## config.mk

```make
export PLATFORM = asap7
export DESIGN_NAME = mux_scan_reg
export DESIGN_NICKNAME = d
export VERILOG_FILES = /design/src/rtl/mux_scan_reg.sv
export SDC_FILE = /design/constraint.sdc
export NUM_CORES = 1
export LEC_CHECK = 0
export BUFFER_PORTS_ARGS = -buffer_cell BUFx4_ASAP7_75t_R
export CORE_MARGIN = 0.5
export CORE_UTILIZATION = 38
export CORNER = BC
export DETAILED_ROUTE_END_ITERATION = 12
export HOLD_SLACK_MARGIN = 2.0
export SLEW_MARGIN = 20
export SYNTH_ARGS = -nofsm -noshare
export SYNTH_HDL_FRONTEND = slang
export SYNTH_SLANG_ARGS = --single-unit
```

## constraint.sdc

```tcl
# times in ps, capacitances in fF
create_clock -name i_clk -period 400 [get_ports i_clk]
set_input_delay 40 -clock i_clk [delete_from_list [all_inputs] [get_ports i_clk]]
set_output_delay 40 -clock i_clk [all_outputs]
set_load 5 [all_outputs]
```

## src/rtl/mux_scan_reg.sv

```systemverilog
// Registered CHANNELS-to-1 multiplexer with manual select and round-robin masked scan.
// Captured samples are delivered over a valid/ready handshake with one-sample buffering.
module mux_scan_reg #(
  parameter int WIDTH    = 8,
  parameter int CHANNELS = 8,
  localparam int SEL_W   = $clog2(CHANNELS)
) (
  input  logic                      i_clk,
  input  logic                      i_rst_n,
  input  logic [CHANNELS*WIDTH-1:0] i_data_in,
  input  logic [SEL_W-1:0]          i_select,
  input  logic                      i_mode,
  input  logic [CHANNELS-1:0]       i_ch_mask,
  input  logic                      i_en,
  input  logic                      i_ready,
  output logic [WIDTH-1:0]          o_data_out,
  output logic [SEL_W-1:0]          o_ch_out,
  output logic                      o_sel_err,
  output logic                      o_valid,
  output logic [0:0]                o_state
);

  // Handshake: a sample is transferred on a rising edge where o_valid and i_ready are both 1;
  // while o_valid=1 and i_ready=0 every output holds, and i_ready only acts at the clock edge.

  localparam logic [0:0] S_IDLE    = 1'b0;
  localparam logic [0:0] S_PRESENT = 1'b1;

  logic [0:0]       r_state;
  logic [SEL_W-1:0] r_ptr;
  logic [WIDTH-1:0] r_data;
  logic [SEL_W-1:0] r_ch;
  logic             r_err;

  logic             w_scan_found;
  logic [SEL_W-1:0] w_scan_ch;
  logic [SEL_W-1:0] w_ptr_next;
  logic [SEL_W-1:0] w_cap_ch;
  logic [WIDTH-1:0] w_cap_data;
  logic             w_cap_err;
  logic             w_eligible;
  logic             w_take;

  // First mask bit at or above r_ptr, wrapping; the extra index bit keeps ptr+i from overflowing.
  always_comb begin : scan_search
    logic [SEL_W:0] v_idx;
    w_scan_found = 1'b0;
    w_scan_ch    = '0;
    v_idx        = '0;
    for (int i = 0; i < CHANNELS; i++) begin
      v_idx = {1'b0, r_ptr} + (SEL_W+1)'(i);
      if (v_idx >= (SEL_W+1)'(CHANNELS)) v_idx = v_idx - (SEL_W+1)'(CHANNELS);
      if (!w_scan_found && i_ch_mask[v_idx[SEL_W-1:0]]) begin
        w_scan_found = 1'b1;
        w_scan_ch    = v_idx[SEL_W-1:0];
      end
    end
  end

  assign w_ptr_next = (w_scan_ch == SEL_W'(CHANNELS - 1)) ? '0 : w_scan_ch + 1'b1;

  // An out-of-range select matches no slice, so the data falls back to zero.
  always_comb begin
    w_cap_ch   = i_mode ? w_scan_ch : i_select;
    w_cap_err  = !i_mode && ({1'b0, i_select} >= (SEL_W+1)'(CHANNELS));
    w_cap_data = '0;
    for (int c = 0; c < CHANNELS; c++) begin
      if (w_cap_ch == SEL_W'(c)) w_cap_data = i_data_in[c*WIDTH +: WIDTH];
    end
  end

  assign w_eligible = i_en && (!i_mode || w_scan_found);
  assign w_take     = (r_state == S_IDLE) || i_ready;

  always_ff @(posedge i_clk or negedge i_rst_n) begin
    if (!i_rst_n) begin
      r_state <= S_IDLE;
      r_ptr   <= '0;
      r_data  <= '0;
      r_ch    <= '0;
      r_err   <= 1'b0;
    end else if (w_take) begin
      if (w_eligible) begin
        r_state <= S_PRESENT;
        r_data  <= w_cap_data;
        r_ch    <= w_cap_ch;
        r_err   <= w_cap_err;
        if (i_mode) r_ptr <= w_ptr_next;
      end else begin
        r_state <= S_IDLE;
      end
    end
  end

  assign o_data_out = r_data;
  assign o_ch_out   = r_ch;
  assign o_sel_err  = r_err;
  assign o_valid    = (r_state == S_PRESENT);
  assign o_state    = r_state;

endmodule

```

**After elaboration in Yosys (flattened, before gate mapping)**

Cells that the tools add are included.

- Add/subtract/negate cells: 16
- $lt $le $gt $ge: 16
- Equality and inequality tests: 8
- Mux-type cells: 51
- Bitwise logic cells: 1
- Reduce and logical (&&, ||, !) cells: 21

Operators with widths:

| kind | count |
|---|---|
| two-way mux 8 bit | 8 |
| two-way mux 3 bit | 18 |
| < comparator 3 x 4 -> 1 bit (second input constant) | 8 |
| greater-or-equal comparator 4 bit (second input constant) | 7 |
| binary-select mux 1 bit (select 3 bit) | 8 |
| subtractor 3 x 1 -> 3 bit (second input constant) | 8 |
| two-way mux 1 bit | 17 |
| adder 3 x 3 -> 4 bit (second input constant) | 4 |
| == test 3 bit (second input constant) | 5 |
| adder 3 x 2 -> 4 bit (second input constant) | 2 |
| logical AND 1 bit | 8 |
| zero test 1 bit | 8 |
| == test 3 x 2 -> 1 bit (second input constant) | 2 |
| adder 3 x 1 -> 4 bit (second input constant) | 1 |
| greater-or-equal comparator 3 x 4 -> 1 bit (second input constant) | 1 |
| adder 3 x 1 -> 3 bit (second input constant) | 1 |
| == test 3 x 1 -> 1 bit (second input constant) | 1 |
| zero test 3 bit | 1 |
| AND reduction 3 bit | 1 |
| logical OR 1 bit | 2 |
| AND reduction 2 bit | 1 |
| inverter 1 bit | 1 |

- Register bits after elaboration: 15
- Input port bits: 80
- Output and inout port bits: 14
- Word-level logic and storage cells: 117

**Depth between registers and ports, before layout**

Gate-level depths: netlist of run 1.

- Word-level depth: 36
- Gate-level depth with buffers: 15

**Least setup slack after synthesis of run 1**

OpenSTA, ideal clock, no wires.

- Path kind: flip-flop to flip-flop
- Start: register r_ptr[1]
- End: register r_data[1], in the netlist o_data_out[1]
- Setup time: 14.7 ps
- Data arrival time: 333.8 ps
- Required time: 385.3 ps
- Setup slack: 51.5 ps
- Stages on the path, launching flop included: 14
- Buffers on the path: 3
- Path through: DFFASRHQNx1 -> BUFx2 -> INVx1 -> BUFx2 -> OA211x2 -> AO221x1 -> AO221x1 -> AO211x2 -> AOI22x1 -> OA31x2 -> BUFx3 -> AND3x1 -> AO32x1 -> OA31x2

- Longest elaborated chain between the ends: 36
- Elaborated cells between the ends (all ways): 97

Ends and longest elaborated chain:

| element | line | source |
|---|---|---|
| start, declared | 30 | `logic [SEL_W-1:0] r_ptr;` |
| start signal, assigned | 88 | `if (i_mode) r_ptr <= w_ptr_next;` |
| parallel branches: the longest is 36 deep, another holds adder 3 x 1 -> 4 bit | -- |  |
| end signal, assigned | 85 | `r_data <= w_cap_data;` |
| end, declared | 31 | `logic [WIDTH-1:0] r_data;` |

Parallel ways; which one is timed is not known. The select of a mux whose other input is x is not followed.
A chain may end at the register's enable or synchronous reset.

**Worst setup path in the final report of run 1**

- Start: register r_ptr[0]
- End: register r_data[1], in the netlist o_data_out[1]

Same word-level chain as after synthesis.

==> results of run 1 <==
-- cell type report --
type                            count  area [um2]  area share [%]
Sequential cell                    15       5.686           12.01
Clock buffer                        4      0.2916          0.6158
Timing Repair Buffer               99       10.12           21.37
Inverter                           28       1.239           2.617
Multi-Input combinational cell    238       27.28           57.60
Tap cell                           70       2.041           4.310
Tie cell                           16      0.6998           1.478
-- cells in the mapped netlist, drive strengths merged (11+ instances only) --
cell       count  area share, %
AND2          29            7.2
AO221         16            6.5
OA21          14            4.0
DFFASRHQN     15             16
AND3          14            3.4
BUF           17            4.4
NAND2         26            6.3
NOR2          14            3.4
INV           28            3.5
AO21          16            3.9
OA211         17            5.5
OR3           11            2.7
-- sequential cells by signal (all words and copies together), names as in the netlist --
register,cells
o_data_out,8
o_ch_out,3
r_ptr,3
o_state,1
-- worst paths after layout --
check                            start       endpoint  slack [ps]  cells past startpoint
setup / recovery              r_ptr[0]  o_data_out[1]          17                     12
hold / removal                 i_rst_n  o_data_out[0]           8                      1
setup reg to reg              r_ptr[0]  o_data_out[1]          17                     12
hold reg to reg            o_ch_out[2]    o_ch_out[2]          48                      2
max in group asynchronous      i_rst_n       r_ptr[0]         378                      1
min in group i_clk                i_en        o_state          27                      2
-- worst register-to-register path, stage by stage (launching register included) --
cell and delay (ps):
DFFASRHQNx1 45, BUFx6f 24, OR2x2 33, XNOR2x2 32, OR3x1 27, AND2x2 21, AND5x2 21, AND4x1 15
AO221x1 32, OAI21x1 34, AND3x1 38, AO32x1 27, OA31x2 22
-- power groups by stage --
| stage | registers [W] | logic, W | clock network, W |
|---|---|---|---|
| detailed placement | 0.000115 | 0.000985 | 0 |
| global route | 0.000115 | 0.00102 | 0.0000332 |
| CTS | 0.000114 | 0.000986 | 0.0000317 |
| finish | 0.000114 | 0.000989 | 0.0000310 |
| floorplan | 0.000113 | 0.000855 | 0 |
| global placement | 0.000115 | 0.000985 | 0 |
-- kinds of logic after synthesis --
kind of cell	share of synthesized area [%]
AND/OR/NAND/NOR	32.10
AO/OA/AOI/OAI	41.24
buffers and inverters	7.883
flip-flops	15.85
XOR/XNOR	2.682
other	0.2438
-- per-layer routing --
layer / track usage [%] / vias to the layer above
M1: - / 1309
M2: 22.88 / 1834
M3: 20.20 / 230
M4: 1.336 / 69
M5: 4.454 / 0
M6: 0 / 0
M7: 0 / -
-- per-stage QoR --
step                util, %  std cells  cell area [um2]
floorplan                 -        314            36.49
global placement      51.52        466            47.06
detailed placement    51.52        466            47.06
CTS                   51.84        470            47.36
global route          51.84        470            47.36
finish                51.84        470            47.36
==> metrics.md, run 1 <==
| Metric | Value |
|---|---|
| Mean cell area of the mapped netlist | 0.1196 um2 |
| CP endpoint kind | flop |
| M3 wirelength from detailed routing | 457 um |
| Post-route setup slack | 16.86 ps |
| Post-detailed-route via-to-cell ratio | 7.323 |
| Hold slack | 7.588 ps |
| Wire length per cell | 2.040 um |
| Area growth from synthesis to final layout | 31.98% |
| Via count of the first global-routing pass | 3,100 |
| Number of antenna cells inserted | 0 |
| Delay of the slowest critical-path stage | 45 ps |
| Leak Pwr | 27.61 nW |
| Final routed DRC violation total | 0 |
| Maximum buffer depth of the clock tree | 2 |
| CTS buffer count | 3 |
| Buffering stage count on the worst path with inverters included | 1 |
| Combinational share of power | 87.2% |
| Final-layout fill cell count | 525 |
| Data required time of the critical path | 419 ps |
| Initial drt markers | 120 |
| Setup repair after global routing missed its margin | no |
| Sequential cell area fraction in the yosys report | 15.85% |
| DR WL M4 | 81 um |
| Number of nets still failing antenna checks after routing | 0 |
| Number of synthesized register bits | 15 |
| Proportion of power drawn by flip-flops and latches | 10.0% |
| Setup TNS Final | 0 ps |
| Worst setup SP type | flop |
| Most frequent standard cell in the layout excluding fill and tap cells | BUFx4 |
| Switching Share | 48.44% |
| Count of instances resized after the clock tree is built | 0 |
| Net Switching | 0.0005491 W |
| Post-layout nets | 481 |
| Most frequent cells in the layout | 92 x BUFx4, 28 x AND2x2, 27 x INVx1 |
| Finish-stage setup viols | 0 |
| Power per standard cell area | 23,930 nW/um2 |
| Final Skew | 1.657 ps |
| Number of warnings printed during yosys synthesis | 1 |
| Run status | finished clean |
| Int Pwr | 0.0005843 W |
| First-pass GRT wire length | 1474 um |
| Clock transition at the registers of the reported paths | 20 ps |
| Final Hold Violating Endpoints | 0 |
| Final critical-path required period | 383.1 ps |
| Share of cells above drive strength 1 | 49.00% |
| Pin count of the biggest net entering global routing | 34 |
| Maximum level of the CTS H-tree | 1 |
| Arr. time, crit path | 402 ps |
| Critical-path top delay cell | DFFASRHQNx1 |
| Unique cell type count in the Yosys netlist | 39 |
| Post-detailed-routing wire length | 959 um |
| Clk Latency, worst-skew pair | 31 ps |
| Design Power | 0.001133 W |
| Placement-stage worst setup slack | 24.72 ps |
| Final RePlAce weighted congestion | 0.6030 |
| Chain of cells forming the critical path | BUFx6f -> OR2x2 -> XNOR2x2 -> OR3x1 -> AND2x2 -> AND5x2 -> AND4x1 -> AO221x1 -> OAI21x1 -> AND3x1 -> AO32x1 -> OA31x2 |
| Starting utilization of the core area | 39.28% |
| Worst max-slew margin expressed relative to the limit | 79.99% |
| Core Region | 91.34 um2 |
| Maximum vdd drop | 0.005070 V |
| Top routing layer used | M5 |
| Max cap viols | 0 |
| Count of input and output buffers | 92 |
| Class of the most critical hold timing path | input pin to asynchronous set/reset pin |
| Vertical die dimension | 10.72 um |
| Final worst-path cycle share | 95.78% |
| Overall fraction of global-route tracks in use | 10.06% |
| Power share of the clock group | 2.7% |
| Post-CTS setup-driven buffer insertion count | 0 |
| M2 Wirelength | 362 um |
| Primary FF master, synth | DFFASRHQNx1 |
| Gate count after technology mapping | 300 |
| Number of placement rows | 35 |
| Crit Path Max Fanout | 33 |
| Die Area | 114.9 um2 |
| CTS tree | done |
| Async S/R FF share, synth | 100.0% |
| Total congestion overflow | 0 |
| Vias post-DR | 3,442 |
| Post-Synthesis Cell Area | 35.88 um2 |
| Total I/O pin count | 94 |
| Horiz. Die Dim | 10.72 um |
| Number of max-slew violations in the final report | 0 |
| Cell class contributing the biggest share of worst-path delay | simple AND/OR/NAND/NOR gates |
| TritonCTS sink count | 15 |
| Detailed-routing iteration count for the pre-antenna-repair pass | 4 |
| FMAX | 2610 MHz |
| Clk Tree Root Cell | BUFx2 |
| Transition time at the pin with the least slew margin | 64.03 ps |
| Number of hold buffers added after cts | 0 |
| Critical Setup Path Class | flop to flop |
| DPL Wire Length | 800.9 um |
No activity file was read; power rests on OpenSTA's default activity.
==> run 2, diff against run 1 <==
RECOVER_POWER = 50   (was default)
==> metrics.md, run 2 (synthesis results as in run 1) <==
| Metric | Value |
|---|---|
| Run status | finished clean |
| TritonCTS sink count | 15 |
| Maximum buffer depth of the clock tree | 2 |
| Depth of the critical timing path with buffers and inverters included | 12 |
| Count of instances resized after the clock tree is built | 0 |
| Number of antenna cells inserted | 0 |
| Die Area | 114.9 um2 |
| Number of hold buffers added after cts | 0 |
| DPL Wire Length | 800.9 um |
| Switching Share | 48.45% |
| Critical-path top delay cell | DFFASRHQNx1 |
| Overall fraction of global-route tracks in use | 10.06% |
| Total congestion overflow | 0 |
| Data required time of the critical path | 419 ps |
| Placement-stage worst setup slack | 24.72 ps |
| Crit Path Max Fanout | 33 |
| Core Region | 91.34 um2 |
| Net Switching | 0.0005491 W |
| Arr. time, crit path | 402 ps |
| Starting utilization of the core area | 39.28% |
| Count of input and output buffers | 92 |
| Largest register FFs | 8 |
| Maximum vdd drop | 0.005070 V |
| Clk Tree Root Cell | BUFx2 |
| Leak Pwr | 27.58 nW |
| Post-layout nets | 481 |
| Startpoint of the most critical register-to-register path | r_ptr[0] |
| First-pass GRT wire length | 1474 um |
| Final RePlAce weighted congestion | 0.6030 |
| Number of placement rows | 35 |
| Via count of the first global-routing pass | 3,100 |
| CTS buffer count | 3 |
| Clk Latency, worst-skew pair | 31 ps |
| Delay of the slowest critical-path stage | 45 ps |
| Multi-input logic area | 27.28 um2 |
| Final-layout fill cell count | 526 |
| Transition time at the pin with the least slew margin | 64.03 ps |
| Int Pwr | 0.0005842 W |
| Endpoint of the worst register-to-register path | o_data_out[1] |
| Worst setup path endpoint | o_data_out[1] |
| Class of the most critical hold timing path | input pin to asynchronous set/reset pin |
| Chain of cells forming the critical path | BUFx6f -> OR2x2 -> XNOR2x2 -> OR3x1 -> AND2x2 -> AND5x2 -> AND4x1 -> AO221x1 -> OAI21x1 -> AND3x1 -> AO32x1 -> OA31x2 |
| Most frequent standard cell in the layout excluding fill and tap cells | BUFx4 |
| Share of cells above drive strength 1 | 49.00% |
| Setup repair after global routing missed its margin | no |
| Post-CTS setup-driven buffer insertion count | 0 |
| Final routed DRC violation total | 0 |
| Worst setup SP type | flop |
| CTS tree | done |
| Setup TNS Final | 0 ps |
| Power share of the clock group | 2.7% |
| Clock transition at the registers of the reported paths | 20 ps |
| Initial drt markers | 120 |
| Maximum level of the CTS H-tree | 1 |
| FMAX | 2610 MHz |
| Number of nets still failing antenna checks after routing | 0 |
| FF/Latch Area | 5.686 um2 |
| Max cap viols | 0 |
| Crit. Startpoint | r_ptr[0] |
| Final Hold Violating Endpoints | 0 |
| Vias post-DR | 3,442 |
| CP endpoint kind | flop |
| Vertical die dimension | 10.72 um |
| Finish-stage setup viols | 0 |
| Wire length per cell | 2.040 um |
| Number of max-slew violations in the final report | 0 |
| Final Skew | 1.657 ps |
| Pin count of the biggest net entering global routing | 34 |
| Cell class contributing the biggest share of worst-path delay | simple AND/OR/NAND/NOR gates |
| Worst reg-to-reg path cell count | 12 |
| Most frequent cells in the layout | 91 x BUFx4, 28 x AND2x2, 27 x INVx1 |
| Power per standard cell area | 23,950 nW/um2 |
| Horiz. Die Dim | 10.72 um |
| Post-detailed-routing wire length | 959 um |
| Buffering stage count on the worst path with inverters included | 1 |
| Post-route setup slack | 16.86 ps |
| Area growth from synthesis to final layout | 31.90% |
| Post-detailed-route via-to-cell ratio | 7.323 |
| Total I/O pin count | 94 |
| Combinational share of power | 87.2% |
| Detailed-routing iteration count for the pre-antenna-repair pass | 4 |
| Proportion of power drawn by flip-flops and latches | 10.0% |
| Final worst-path cycle share | 95.78% |
| Worst max-slew margin expressed relative to the limit | 79.99% |
| Critical Setup Path Class | flop to flop |
| Setup slack, reg-to-reg | 17 ps |
| Final critical-path required period | 383.1 ps |
==> run 2: cell types whose count changed in the layout (fill, tap and decap cells not counted) <==
cell,delta
BUFx2,+1
BUFx4,-1
==> run 2: area by class of cell <==
type | count | share of cell area, %
clock buffers | 4 | 0.6161
inverters | 28 | 2.619
multi-input cells | 238 | 57.64
flip-flops and latches | 15 | 12.01
well taps | 70 | 4.313
tie cells | 16 | 1.479
repair buffers | 99 | 21.32
==> run 2: how the worst min path moves through the flow <==
stage / start / end / slack (ps) / cells past startpoint
after floorplan: i_rst_n / o_ch_out[0] / 23 / 0
after global placement: o_ch_out[0] / o_ch_out[0] / 48 / 2
after detailed placement: o_ch_out[2] / o_ch_out[2] / 49 / 2
after CTS: i_rst_n / o_data_out[4] / 8 / 1
after global routing: i_rst_n / o_data_out[0] / 10 / 1
final: i_rst_n / o_data_out[0] / 10 / 1
==> run 2: worst reg2reg max path, delay by kind of cell, from the launching register on <==
kind,cells,stage delay (ps)
AND/OR/NAND/NOR,6,155
AO/OA/AOI/OAI,4,115
flip-flops,1,45
XOR/XNOR,1,32
buffers and inverters,1,24
==> run 2: power groups by stage <==
| stage | Combinational, W | Sequential, W | Clock [W] |
|---|---|---|---|
| after global routing | 0.00102 | 0.000115 | 0.0000332 |
| after floorplan | 0.000855 | 0.000113 | 0 |
| final | 0.000989 | 0.000114 | 0.0000310 |
| after global placement | 0.000985 | 0.000115 | 0 |
| after CTS | 0.000986 | 0.000114 | 0.0000317 |
| after detailed placement | 0.000985 | 0.000115 | 0 |
==> run 2: stage by stage <==
stage           power, W  hold WS (ps)  utilization [%]  area, um2  instances
5_1_grt         0.001169         10.41            51.81      47.33        470
3_3_place_gp    0.001100         47.86            51.52      47.06        466
6_report        0.001133         10.14            51.81      47.33        470
4_1_cts         0.001131         7.544            51.84      47.36        470
3_5_place_dp    0.001100         48.64            51.52      47.06        466
2_1_floorplan  0.0009682         23.10                -      36.49        314
==> run 2: per-layer routing <==
| metal | wire length, um | part of all wire [%] | GRT usage [%] | vias up |
|---|---|---|---|---|
| M1 | - | - | - | 1309 |
| M2 | 362 | 38 | 22.88 | 1834 |
| M3 | 457 | 48 | 20.20 | 230 |
| M4 | 81 | 8.4 | 1.336 | 69 |
| M5 | 58 | 6.0 | 4.454 | 0 |
| M6 | 0 | 0 | 0 | 0 |
| M7 | 0 | 0 | 0 | - |
==> run 3, diff against run 2 <==
ABC_AREA = 1   (was default)
==> metrics.md, run 3 <==
| Metric | Value |
|---|---|
| Chain of cells forming the critical path | BUFx10 -> XOR2x2 -> BUFx3 -> NAND2x1 -> AOI21x1 -> NOR2x1 -> NAND3x1 -> NOR2x1 -> OAI21x1 -> NAND2x1 -> NAND2x1 -> NOR2x1 -> NAND2x1 -> AOI21x1 -> NOR2x1 -> BUFx3 -> NAND3x1 -> NAND2x1 -> NOR3x1 -> AOI21x1 |
| Top cell by count, worst path | NAND2x1 |
| Starting utilization of the core area | 38.53% |
| Sequential cell area fraction in the yosys report | 12.59% |
| Area share of the leading cell type in the synthesized netlist | 15.27% |
| Total I/O pin count | 94 |
| CP endpoint kind | flop |
| Number of synthesized register bits | 15 |
| Final Skew | 1.531 ps |
| Detailed-routing iteration count for the pre-antenna-repair pass | 3 |
| Final routed DRC violation total | 0 |
| Post-Synthesis Cell Area | 45.17 um2 |
| Setup repair after global routing missed its margin | yes |
| Final worst-path cycle share | 97.19% |
| Synth top area cells | NAND3x1 15%, DFFASRHQNx1 13%, NOR2x1 11% |
| Count of input and output buffers | 92 |
| Clk Tree Root Cell | BUFx4 |
| TritonCTS sink count | 15 |
| DPL Wire Length | 880.5 um |
| Finished Layout Cells | 593 |
| Overall fraction of global-route tracks in use | 9.199% |
| Number of nets still failing antenna checks after routing | 0 |
| Largest register FFs | 8 |
| Cell taking the most area after synthesis | NAND3x1 |
| Most frequent standard cell in the layout excluding fill and tap cells | BUFx4 |
| Mean cell area of the mapped netlist | 0.1152 um2 |
| Post-layout nets | 594 |
| Arr. time, crit path | 414 ps |
| Most frequent cell after synthesis | NOR2x1 |
| Via count of the first global-routing pass | 3,503 |
| Number of max-slew violations in the final report | 0 |
| M3 wirelength from detailed routing | 529 um |
| Horiz. Die Dim | 11.90 um |
| Wire length per cell | 1.838 um |
| Worst reg-to-reg path cell count | 20 |
| CTS tree | done |
| Most used routing layer | M2 |
| Post-detailed-route via-to-cell ratio | 6.415 |
| Post-detailed-routing wire length | 1090 um |
| Vertical die dimension | 11.90 um |
| Global Route M3 Usage | 18.25% |
| Final RePlAce weighted congestion | 0.5336 |
| Final critical-path required period | 388.8 ps |
| Routing usage on M4 | 1.709% |
| Transition time at the pin with the least slew margin | 61.83 ps |
| Maximum buffer depth of the clock tree | 2 |
| FMAX | 2572 MHz |
| Initial drt markers | 31 |
| Setup slack, reg-to-reg | 11 ps |
| Total instance count after detailed placement | 566 |
| M2 Wirelength | 427 um |
| Gate count after technology mapping | 392 |
| Endpoint of the worst register-to-register path | o_data_out[0] |
| Critical Setup Path Class | flop to flop |
| Number of warnings printed during yosys synthesis | 1 |
| Number of antenna cells inserted | 0 |
| Clk Latency, worst-skew pair | 38 ps |
| Final Hold Violating Endpoints | 0 |
| Core Region | 117.2 um2 |
| Delay of the slowest critical-path stage | 48 ps |
| Async S/R FF share, synth | 100.0% |
| Number of hold buffers added after cts | 0 |
| Number of placement rows | 40 |
| Unique cell type count in the Yosys netlist | 31 |
| Class of the most critical hold timing path | input pin to asynchronous set/reset pin |
| Setup TNS Final | 0 ps |
| Critical-path top delay cell | DFFASRHQNx1 |
| Die Area | 141.7 um2 |
| GR M2 Demand/Resource | 22.65% |
| Clock transition at the registers of the reported paths | 15 ps |
| Total congestion overflow | 0 |
| Crit Path Max Fanout | 12 |
| Most frequent cells in the layout | 97 x BUFx4, 55 x NOR2x1, 49 x NAND2x1 |
| Final-layout fill cell count | 599 |
| Finish-stage setup viols | 0 |
| Most frequent cells after synthesis | 56 x NOR2x1, 54 x NAND2x1, 47 x INVx1 |
| First-pass GRT wire length | 1652 um |
| CTS buffer count | 3 |
| Area growth from synthesis to final layout | 31.50% |
| Post-route setup slack | 11.23 ps |
| Primary FF master, synth | DFFASRHQNx1 |
| Run status | finished clean |
| Pin count of the biggest net entering global routing | 29 |
| Max cap viols | 0 |
| Vias post-DR | 3,804 |
| Data required time of the critical path | 425 ps |
| Worst max-slew margin expressed relative to the limit | 80.68% |
| Startpoint of the most critical register-to-register path | r_ptr[0] |
| DR WL M4 | 97 um |
| Share of cells above drive strength 1 | 33.72% |
| Worst setup SP type | flop |
| Maximum level of the CTS H-tree | 1 |
| Placement-stage worst setup slack | 6.088 ps |
-- run 3: cells by family (layout without fill, tap and decap cells) --
logic type	Yosys count	count (layout)	share of synthesized area (%)
and+or+nand+nor	206	206	51.00
DFF	15	15	12.59
xor gates and xnor gates	7	7	2.485
AOI/OAI and AO/OA	88	88	22.89
buffers and inverters	74	181	10.85
other	2	16	0.1937
-- run 3: area by class of cell --
cell class / count / area (um2) / area share [%]
clock buffers: 4 / 0.5395 / 0.9082
inverters: 52 / 2.479 / 4.173
multi-input cells: 301 / 34.86 / 58.69
flip-flops and latches: 15 / 5.686 / 9.573
well taps: 80 / 2.333 / 3.927
tie cells: 16 / 0.6998 / 1.178
repair buffers: 123 / 12.64 / 21.28
repair inverters: 2 / 0.1604 / 0.2700
-- run 3: what timing repair did --
item,in CTS,in global routing
gates resized for setup,0,15
setup endpoints to repair,0,8
setup buffers,0,18
-- run 3: how the worst max path moves through the flow --
stage / startpoint / end / slack, ps / depth (start not counted)
4_1_cts: r_ptr[0] / o_data_out[6] / 5 / 18
3_3_place_gp: r_ptr[0] / o_data_out[5] / 7 / 16
3_5_place_dp: r_ptr[0] / o_data_out[6] / 6 / 18
2_1_floorplan: r_ptr[0] / o_data_out[3] / 43 / 20
5_1_grt: r_ptr[0] / o_data_out[7] / -0.9 / 17
6_report: r_ptr[0] / o_data_out[0] / 11 / 20
-- run 3: stage by stage --
stage                     cell area [um2]  util (%)  hold WS (ps)
after CTS                           56.72     48.38         3.365
after detailed placement            56.18     47.92         47.52
final                               59.40     50.67         4.599
after global routing                59.40     50.67         4.388
after global placement              56.18     47.92         47.45
after floorplan                     45.78         -         23.10
-- run 3: layer usage --
layer | vias to the layer above | part of all wire [%]
M1 | 1497 | -
M2 | 2009 | 39
M3 | 233 | 49
M4 | 65 | 8.9
M5 | 0 | 3.1
M6 | 0 | 0
M7 | - | 0
-- run 3: worst max-delay path, delay by kind of cell, from the launching register on --
family / cells / cell delay [ps]
simple gates: 12 / 154
buf+inv: 3 / 69
compound gates: 4 / 49
flops: 1 / 48
xor+xnor: 1 / 39
Power of run 3 is not shown: default switching activity piles up to over one toggle a cycle in this logic, so the estimate is an artifact.
